===== src/rtl/store_pack_buffer.sv =====
// Store-side packer: aligns MEM-stage sw/sh/sb requests onto the 32-bit data bus,
// queues them in a small FIFO and issues them to data memory with req/ack.
module store_pack_buffer #(
  parameter int DEPTH = 2,
  parameter int CNT_W = 2
) (
  input  logic             clk,
  input  logic             reset,
  input  logic             st_valid,
  output logic             st_ready,
  input  logic [1:0]       st_op,
  input  logic [31:0]      st_addr,
  input  logic [31:0]      st_data,
  output logic             align_err,
  output logic [31:0]      err_addr,
  output logic             mem_req,
  input  logic             mem_ack,
  output logic [31:0]      mem_addr,
  output logic [31:0]      mem_wdata,
  output logic [3:0]       mem_be,
  output logic [CNT_W-1:0] count,
  output logic             empty
);

  localparam int PTR_W = (DEPTH > 1) ? $clog2(DEPTH) : 1;

  localparam logic [1:0] OP_SW = 2'b00;
  localparam logic [1:0] OP_SH = 2'b01;
  localparam logic [1:0] OP_SB = 2'b10;

  logic [31:0]      addr_q [DEPTH];
  logic [31:0]      data_q [DEPTH];
  logic [3:0]       be_q   [DEPTH];

  logic [PTR_W-1:0] wptr_q, wptr_d;
  logic [PTR_W-1:0] rptr_q, rptr_d;
  logic [CNT_W-1:0] count_q, count_d;
  logic             align_err_q, align_err_d;
  logic [31:0]      err_addr_q, err_addr_d;

  logic             accept, fault, push, pop;
  logic [31:0]      pk_data;
  logic [3:0]       pk_be;

  // Lane replication and byte-enable generation for the incoming request.
  always_comb begin
    fault   = 1'b0;
    pk_data = st_data;
    pk_be   = 4'b1111;
    case (st_op)
      OP_SW: fault = (st_addr[1:0] != 2'b00);
      OP_SH: begin
        fault   = st_addr[0];
        pk_data = {st_data[15:0], st_data[15:0]};
        pk_be   = st_addr[1] ? 4'b1100 : 4'b0011;
      end
      OP_SB: begin
        pk_data = {4{st_data[7:0]}};
        pk_be   = 4'b0001 << st_addr[1:0];
      end
      default: fault = 1'b1;
    endcase
  end

  // Status flags derive only from registered state, so reset drops mem_req at once.
  always_comb begin
    st_ready = ({1'b0, count_q} < (CNT_W + 1)'(DEPTH));
    empty    = (count_q == '0);
    mem_req  = !empty;
    accept   = st_valid && st_ready;
    push     = accept && !fault;
    pop      = mem_req && mem_ack;
  end

  always_comb begin
    wptr_d      = push ? wptr_q + PTR_W'(1) : wptr_q;
    rptr_d      = pop  ? rptr_q + PTR_W'(1) : rptr_q;
    count_d     = count_q;
    case ({push, pop})
      2'b10:   count_d = count_q + CNT_W'(1);
      2'b01:   count_d = count_q - CNT_W'(1);
      default: count_d = count_q;
    endcase
    align_err_d = accept && fault;
    err_addr_d  = (accept && fault) ? st_addr : err_addr_q;
  end

  always_ff @(posedge clk or negedge reset) begin
    if (!reset) begin
      wptr_q      <= '0;
      rptr_q      <= '0;
      count_q     <= '0;
      align_err_q <= 1'b0;
      err_addr_q  <= '0;
    end else begin
      wptr_q      <= wptr_d;
      rptr_q      <= rptr_d;
      count_q     <= count_d;
      align_err_q <= align_err_d;
      err_addr_q  <= err_addr_d;
    end
  end

  always_ff @(posedge clk) begin
    if (push) begin
      addr_q[wptr_q] <= {st_addr[31:2], 2'b00};
      data_q[wptr_q] <= pk_data;
      be_q[wptr_q]   <= pk_be;
    end
  end

  always_comb begin
    mem_addr  = addr_q[rptr_q];
    mem_wdata = data_q[rptr_q];
    mem_be    = be_q[rptr_q];
    count     = count_q;
    align_err = align_err_q;
    err_addr  = err_addr_q;
  end

endmodule


===== config.mk =====
export PLATFORM = asap7
export DESIGN_NAME = store_pack_buffer
export DESIGN_NICKNAME = d
export VERILOG_FILES = /design/src/rtl/store_pack_buffer.sv
export SDC_FILE = /design/constraint.sdc
export NUM_CORES = 1
export LEC_CHECK = 0
export BUFFER_PORTS_ARGS = -buffer_cell BUFx2_ASAP7_75t_R
export CAP_MARGIN = 20
export CORE_ASPECT_RATIO = 1.4
export CORE_UTILIZATION = 60
export CORNER = TC
export CTS_BUF_LIST = BUFx2_ASAP7_75t_R BUFx4_ASAP7_75t_R BUFx8_ASAP7_75t_R
export CTS_CLUSTER_DIAMETER = 20
export CTS_CLUSTER_SIZE = 28
export DETAILED_ROUTE_END_ITERATION = 12
export GPL_TIMING_DRIVEN = 0
export PLACE_DENSITY = 0.88
export SLEW_MARGIN = 20
export SYNTH_ARGS = -nofsm -noshare
export SYNTH_HDL_FRONTEND = slang
export SYNTH_SLANG_ARGS = --single-unit
export TNS_END_PERCENT = 1

===== constraint.sdc =====
# times in ps, capacitances in fF
create_clock -name clk -period 560 [get_ports clk]
set_input_delay 112 -clock clk [delete_from_list [all_inputs] [get_ports clk]]
set_output_delay 112 -clock clk [all_outputs]
set_load 5 [all_outputs]

==> results of run 1 <==
## cell type report
class | instances | area (um^2)
Tap cell | 120 | 3.50
Tie cell | 39 | 1.71
Clock inverter | 13 | 2.16
Multi-Input combinational cell | 564 | 52.8
Clock buffer | 19 | 3.15
Buffer | 62 | 5.98
Sequential cell | 169 | 52.5
Timing Repair Buffer | 172 | 12.5
Inverter | 122 | 5.38
Fill cell | 1032 | 50.1
## state kept, by name, summed over array words and instances, names as in the netlist
register and count:
data_q 64, addr_q 60, err_addr 32, be_q 8, count 2, align_err 1, rptr_q 1, wptr_q 1
## how the worst max path moves through the flow
stage	start	end	slack [ps]
floorplan	st_op[0]	addr_q[1][10]	245
global placement	rptr_q	mem_addr[27]	200
detailed placement	rptr_q	mem_addr[29]	200
CTS	rptr_q	mem_addr[28]	111
global route	rptr_q	mem_addr[28]	99
finish	rptr_q	mem_addr[28]	113
## power by group
part | switching [mW] | internal (mW) | total (mW)
clock network | 0.144 | 0.121 | 0.265
logic | 0.605 | 0.530 | 1.13
registers | 0.136 | 0.668 | 0.804
## logic make-up after synthesis
family	Yosys count	synth area share (%)
other	2	0.0749
flip-flops	169	45.0
AND/OR/NAND/NOR	276	20.7
XOR/XNOR	6	0.824
buffers and inverters	184	9.73
AO/OA/AOI/OAI	282	23.6
## per-stage QoR
| step | cell area [um^2] | util (%) | hold slack, ps | power, mW |
|---|---|---|---|---|
| final | 140 | 73.6 | 53.8 | 2.20 |
| after global routing | 140 | 73.6 | 49.3 | 2.27 |
| after CTS | 140 | 73.6 | 52.6 | 2.21 |
| after detailed placement | 134 | 70.8 | 65.2 | 1.95 |
| after global placement | 134 | 70.8 | 65.0 | 1.94 |
| after floorplan | 118 | - | 63.5 | 1.70 |
## layer usage
metal  routed length [um]  track usage, %  share of wire, %  vias to the layer above
M1                      -               -                 -                     3302
M2                    843            24.2                34                     4541
M3                   1320            26.7                53                      543
M4                    246            3.40               9.8                      116
M5                     95            3.79               3.8                        0
M6                      0               0                 0                        0
M7                      0               0                 0                        -
## placed cells by master, fill, tap and decap left out
| cell | synthesis | routed |
|---|---|---|
| INVx1_ASAP7_75t_R | 121 | 121 |
| INVx5_ASAP7_75t_R | 0 | 1 |
| XNOR2x2_ASAP7_75t_R | 5 | 5 |
| OA211x2_ASAP7_75t_R | 8 | 8 |
| XOR2x2_ASAP7_75t_R | 1 | 1 |
| INVx2_ASAP7_75t_R | 0 | 2 |
| INVx6_ASAP7_75t_R | 0 | 3 |
| BUFx6f_ASAP7_75t_R | 6 | 6 |
| DFFASRHQNx1_ASAP7_75t_R | 37 | 37 |
| INVx4_ASAP7_75t_R | 1 | 2 |
| OR3x1_ASAP7_75t_R | 2 | 2 |
| AO21x2_ASAP7_75t_R | 20 | 20 |
| OR2x2_ASAP7_75t_R | 2 | 2 |
| BUFx8_ASAP7_75t_R | 0 | 17 |
| CKINVDCx5p33_ASAP7_75t_R | 0 | 4 |
| BUFx12f_ASAP7_75t_R | 4 | 4 |
| BUFx4_ASAP7_75t_R | 0 | 1 |
| INVx3_ASAP7_75t_R | 0 | 1 |
| NOR2x1_ASAP7_75t_R | 84 | 84 |
| BUFx3_ASAP7_75t_R | 18 | 18 |
| NAND2x2_ASAP7_75t_R | 1 | 1 |
| TIEHIx1_ASAP7_75t_R | 1 | 37 |
| INVx8_ASAP7_75t_R | 0 | 1 |
| AO21x1_ASAP7_75t_R | 92 | 92 |
| DFFHQNx1_ASAP7_75t_R | 132 | 132 |
| AND3x1_ASAP7_75t_R | 9 | 9 |
| AOI21x1_ASAP7_75t_R | 2 | 2 |
| TIELOx1_ASAP7_75t_R | 1 | 2 |
| NAND2x1_ASAP7_75t_R | 158 | 158 |
| BUFx2_ASAP7_75t_R | 34 | 207 |
| AND2x2_ASAP7_75t_R | 19 | 19 |
| AND4x1_ASAP7_75t_R | 1 | 1 |
| OAI21x1_ASAP7_75t_R | 1 | 1 |
| OA21x2_ASAP7_75t_R | 159 | 159 |
## worst max-delay path: stages (launching register included)
cell                     delay [ps]
DFFASRHQNx1_ASAP7_75t_R          56
BUFx2_ASAP7_75t_R                32
BUFx2_ASAP7_75t_R                40
BUFx2_ASAP7_75t_R                47
NAND2x1_ASAP7_75t_R              23
OA21x2_ASAP7_75t_R               24
BUFx2_ASAP7_75t_R                27
==> out/qor.tcl, run 1 <==
set qor(tritoncts.num_buffers) 17
set qor(detailedPlace.worstSlack_ps) 200
set qor(synth.lib_cells_used.distinct) 26
set qor(timing.final.setup_violations) 0
set qor(holdCritPathClass) {in2reg}
set qor(ctsHtreeMaxLevel) 4
set qor(cp-start-kind) {flop}
set qor(run_status) {finished, final reports clean}
set qor(reg2reg_depth) 6
set qor(worstHoldEndpoint) {addr_q[0][19]}
set qor(grt_setup_unrepaired) {false}
set qor(start_util_pct) 61.5
set qor(cts_setup_buffers) 0
set qor(holdBufCountCts) 0
set qor(wl_um) 2510
set qor(dp_cells) 1248
set qor(finalWorstSetupSlack_ps) 113
set qor(detail_route.first_pass.iterations) 3
set qor(floorplan.die.width_um) 13.8
set qor(ys.flop_type) {DFFHQNx1_ASAP7_75t_R}
set qor(layoutNonFillerInstCount) 1280
set qor(timing.rr.end) {data_q[0][16]}
set qor(tritoncts) {built}
set qor(fin_skew_ps) 3.91
set qor(yosysMostFrequentCell) {OA21x2_ASAP7_75t_R}
set qor(overflow) 0
set qor(max_slew.worst_pin.slew_ps) 175
set qor(grt_first_pass_wirelength_um) 3910
set qor(drtIter0Drc) 98
set qor(path_clk_slew_ps) 20
set qor(post_cts_resized) 0
set qor(grt_start_max_net_pins) 38
set qor(ys_top_cells_by_area) {DFFHQNx1_ASAP7_75t_R 33%, OA21x2_ASAP7_75t_R 14%, DFFASRHQNx1_ASAP7_75t_R 12%}
set qor(drive_gt1_share_pct) 41.6
set qor(ys_async_sr_fraction_pct) 21.9
set qor(drt_drc_violations_left) 0
set qor(min_path_cells) 2
set qor(post_drt_via_cell_ratio) 6.64
set qor(cells_after_synthesis) 919
set qor(rows) 60
set qor(syn2layout_area_growth_pct) 19.7
set qor(grt.total_usage_pct) 12.0
set qor(antennaDiodeCount) 0
set qor(fp.coreArea_um2) 190
set qor(period_needed_ps) 447
set qor(cts-root-buf) {BUFx4_ASAP7_75t_R}
set qor(die_height_um) 18.5
set qor(synth_sequential_area_ratio_pct) 45.0
set qor(irDropWorstVdd_mv) 5.09
set qor(power-per-cell-area_mw_per_mm2) 15800
set qor(crit_type) {reg2out}
set qor(critical_path.max_fanout) 10
set qor(numPortBuffers) 172
set qor(drt.antenna.violating_nets) 0
set qor(total_of_flip_flops_plus_latches_after_synthesis) 169
set qor(power.leakage_nw) 110
set qor(top_level_ports) 176
set qor(finalHoldViolations) 0
set qor(fmaxAchievable_ghz) 2.24
set qor(netlist_area_um2) 117
set qor(slew_headroom_pct) 45.3
set qor(cts.sinks) 169
set qor(timing.rr.start) {count[1]}
set qor(routed_wirelength_normalized_by_instance_count_um) 1.96
set qor(slew_viol_final) 0
set qor(dp_hpwl_um) 1910
set qor(finish.net_count) 1217
set qor(number_of_global_route_vias_before_repair) 8027
set qor(cp-end-kind) {primary output}
set qor(clk_latency_ps) 79
set qor(die_area_um2) 255
set qor(max-clock-path-buffers) 2
set qor(totalNegativeSetupSlack_ps) 0
set qor(drv_cap) 0
set qor(post-synth-top-area-fraction_pct) 33.0
set qor(routed-via-count) 8502
set qor(worst-endpoint-arrival_ps) 335
set qor(yosys_warnings) 1
set qor(syn-mean-instance-area_um2) 0.127
set qor(synth_common_cells) {159 x OA21x2_ASAP7_75t_R, 158 x NAND2x1_ASAP7_75t_R, 132 x DFFHQNx1_ASAP7_75t_R}
set qor(r2r_slack_ps) 278
set qor(worstPathRequired_ps) 448
set qor(worst_hold_startpoint) {st_addr[21]}
set qor(netlist.top_cell.by_area) {DFFHQNx1_ASAP7_75t_R}
set qor(place_congestion) 0.568
set qor(finalCritPeriodShare_pct) 79.9
(Power assumes the default switching activity.)
==> inputs of run 2 (changes only) <==
--- a/config.mk
+++ b/config.mk
@@ -5,17 +5,18 @@
 export SDC_FILE = /design/constraint.sdc
 export NUM_CORES = 1
 export LEC_CHECK = 0
+export ABC_AREA = 1
 export BUFFER_PORTS_ARGS = -buffer_cell BUFx2_ASAP7_75t_R
 export CAP_MARGIN = 20
 export CORE_ASPECT_RATIO = 1.4
-export CORE_UTILIZATION = 60
+export CORE_UTILIZATION = 58
 export CORNER = TC
 export CTS_BUF_LIST = BUFx2_ASAP7_75t_R BUFx4_ASAP7_75t_R BUFx8_ASAP7_75t_R
 export CTS_CLUSTER_DIAMETER = 20
 export CTS_CLUSTER_SIZE = 28
 export DETAILED_ROUTE_END_ITERATION = 12
 export GPL_TIMING_DRIVEN = 0
-export PLACE_DENSITY = 0.88
+export PLACE_DENSITY = 0.86
 export SLEW_MARGIN = 20
 export SYNTH_ARGS = -nofsm -noshare
 export SYNTH_HDL_FRONTEND = slang
==> constraint.sdc (replaced) <==
# times in ps, capacitances in fF
create_clock -name clk -period 430 [get_ports clk]
set_input_delay 86 -clock clk [delete_from_list [all_inputs] [get_ports clk]]
set_output_delay 86 -clock clk [all_outputs]
set_load 5 [all_outputs]
==> out/qor.tcl, run 2 <==
set qor(power.leakage_nw) 107
set qor(floorplan.die.width_um) 13.9
set qor(grt_setup_unrepaired) {false}
set qor(cts-root-buf) {BUFx4_ASAP7_75t_R}
set qor(layout.cells.most_common_list) {203 x BUFx2_ASAP7_75t_R, 143 x OAI21x1_ASAP7_75t_R, 138 x NAND2x1_ASAP7_75t_R}
set qor(ys_async_sr_fraction_pct) 21.9
set qor(slew_headroom_pct) 44.2
set qor(worst-endpoint-arrival_ps) 323
set qor(ctsHtreeMaxLevel) 4
set qor(p_sw_share_pct) 43.3
set qor(detail_route.first_pass.iterations) 3
set qor(netlist.top_cell.by_area) {DFFHQNx1_ASAP7_75t_R}
set qor(finish.net_count) 1193
set qor(grt_start_max_net_pins) 38
set qor(drt_drc_violations_left) 0
set qor(post-synth-top-area-fraction_pct) 33.2
set qor(irDropWorstVdd_mv) 6.75
set qor(ys.flop_type) {DFFHQNx1_ASAP7_75t_R}
set qor(yosys.area_share.adder_pct) 0
set qor(fin_skew_ps) 4.97
set qor(power_frac_seq_pct) 39.3
set qor(number_of_global_route_vias_before_repair) 7833
set qor(cells_after_synthesis) 894
set qor(yosys_warnings) 1
set qor(top_level_ports) 176
set qor(drtIter0Drc) 188
set qor(power-per-cell-area_mw_per_mm2) 18900
set qor(synth_sequential_area_ratio_pct) 45.4
set qor(total_of_flip_flops_plus_latches_after_synthesis) 169
set qor(period_needed_ps) 409
set qor(totalNegativeSetupSlack_ps) 0
set qor(synth_compound_gate_area_share_pct) 25.4
set qor(switching_pwr_mw) 1.14
set qor(drive_gt1_share_pct) 24.6
set qor(die_area_um2) 261
set qor(max_slew.worst_pin.slew_ps) 178
set qor(post_drt_via_cell_ratio) 6.41
set qor(timing.rr.start) {count[1]}
set qor(netlist_area_um2) 116
set qor(crit_type) {reg2out}
set qor(max_flop_register) {data_q}
set qor(start_util_pct) 59.2
set qor(worstPathRequired_ps) 344
set qor(synth_comb_area_leader) {compound AO/OA/AOI/OAI gates}
set qor(grt_first_pass_wirelength_um) 3750
set qor(grt.total_usage_pct) 11.4
set qor(holdCritPathClass) {in2reg}
set qor(largest_register_ff_count) 64
set qor(power_report.internal_total_mw) 1.49
set qor(drv_cap) 0
set qor(wl_um) 2390
set qor(finalHoldViolations) 0
set qor(yosysMostFrequentCell) {OAI21x1_ASAP7_75t_R}
set qor(synth_simple_gate_area_share_pct) 20.3
set qor(holdBufCountCts) 0
set qor(power.share.combinational_pct) 47.9
set qor(post-route-cell-area_um2) 139
set qor(fmaxAchievable_ghz) 2.45
set qor(routed-via-count) 8066
set qor(drt.antenna.violating_nets) 0
set qor(layoutNonFillerInstCount) 1258
set qor(numPortBuffers) 173
set qor(ys_top_cells_by_area) {DFFHQNx1_ASAP7_75t_R 33%, OAI21x1_ASAP7_75t_R 14%, DFFASRHQNx1_ASAP7_75t_R 12%}
set qor(clk_latency_ps) 81
set qor(path_clk_slew_ps) 20
set qor(p_clk_share_pct) 12.8
set qor(worst_hold_startpoint) {st_addr[21]}
set qor(fp.coreArea_um2) 196
set qor(cp-start-kind) {flop}
set qor(dp_cells) 1226
set qor(overflow) 0
set qor(rows) 61
set qor(layout.cells.most_common) {BUFx2_ASAP7_75t_R}
set qor(post_synth_xor_area_fraction_pct) 0.277
set qor(timing.final.setup_violations) 0
set qor(antennaDiodeCount) 0
set qor(routed_wirelength_normalized_by_instance_count_um) 1.90
set qor(fillerInstances) 1089
set qor(run_status) {finished, final reports clean}
set qor(max-clock-path-buffers) 2
set qor(syn2layout_area_growth_pct) 19.7
set qor(tritoncts.num_buffers) 17
set qor(cp-end-kind) {primary output}
set qor(synth.lib_cells_used.distinct) 24
set qor(detailed_place.area_um2) 134
set qor(dp_hpwl_um) 1870
set qor(die_height_um) 18.7
set qor(finalCritPeriodShare_pct) 95.0
set qor(cts.sinks) 169
set qor(synth_common_cells) {143 x OAI21x1_ASAP7_75t_R, 138 x NAND2x1_ASAP7_75t_R, 132 x DFFHQNx1_ASAP7_75t_R}
set qor(slew_viol_final) 0
set qor(tritoncts) {built}
set qor(startpoint) {rptr_q}
set qor(critical_path.max_fanout) 10
set qor(syn-mean-instance-area_um2) 0.130
set qor(place_congestion) 0.556
run 2: worst paths after layout:
kind / end / slack, ps / cells after the start
max: mem_addr[27] / 21 / 6
min: err_addr[21] / 29 / 2
max reg2reg: addr_q[1][4] / 105 / 7
min reg2reg: addr_q[0][0] / 51 / 1
max in group asynchronous: err_addr[23] / 351 / 1
min in group asynchronous: count[1] / 32 / 1
run 2: repair_timing:
| item | CTS | global route |
|---|---|---|
| setup buffers | 0 | 0 |
| hold endpoints to repair | 0 | 0 |
| gates resized for setup | 0 | 1 |
| setup endpoints to repair | 0 | 10 |
run 2: metrics by stage:
stage / hold slack [ps] / total power, mW / setup slack (ps) / util [%]
6_report: 29.4 / 2.63 / 21.5 / 70.8
5_1_grt: 23.0 / 2.71 / 7.00 / 70.8
4_1_cts: 26.5 / 2.64 / 6.90 / 70.8
3_5_place_dp: 51.8 / 2.32 / 71.5 / 68.3
3_3_place_gp: 51.2 / 2.30 / 74.6 / 68.3
2_1_floorplan: 50.3 / 1.99 / 108 / -
run 2: cell type report:
cell class	count	area, um^2	area share [%]
multi-input combinational	545	53.3	38.5
sequential	169	52.5	37.9
inverter	126	5.55	4.01
clock inverter	15	2.06	1.48
buffer	52	4.34	3.14
tie	39	1.71	1.23
clock buffer	17	2.90	2.09
tap	122	3.56	2.57
timing repair buffer	173	12.6	9.10
run 2: critical path, cell delays in order (launching register included):
cell and delay [ps]:
DFFASRHQNx1_ASAP7_75t_R 55, BUFx2_ASAP7_75t_R 28, BUFx2_ASAP7_75t_R 41, BUFx3_ASAP7_75t_R 41, NOR2x1_ASAP7_75t_R 18, AO21x1_ASAP7_75t_R 26
BUFx2_ASAP7_75t_R 28
run 2: power groups by stage:
stage	clock network (mW)	logic [mW]	registers [mW]
floorplan	0	0.955	1.04
global placement	0	1.25	1.05
detailed placement	0	1.26	1.05
CTS	0.339	1.27	1.03
global route	0.352	1.31	1.05
finish	0.336	1.26	1.03
run 2: cell families (layout without fill, tap and decap cells):
family	after synthesis	in the layout
AOI/OAI and AO/OA	281	281
DFF	169	169
xor gates and xnor gates	2	2
and+or+nand+nor	262	262
buffers and inverters	178	383
other	2	39
run 2: routing by layer:
layer | part of all wire (%) | track usage [%] | wire (um)
M2 | 34 | 23.1 | 807
M3 | 52 | 24.9 | 1250
M4 | 10 | 3.95 | 239
M5 | 4.0 | 3.55 | 95
M6 | 0 | 0 | 0
M7 | 0 | 0 | 0
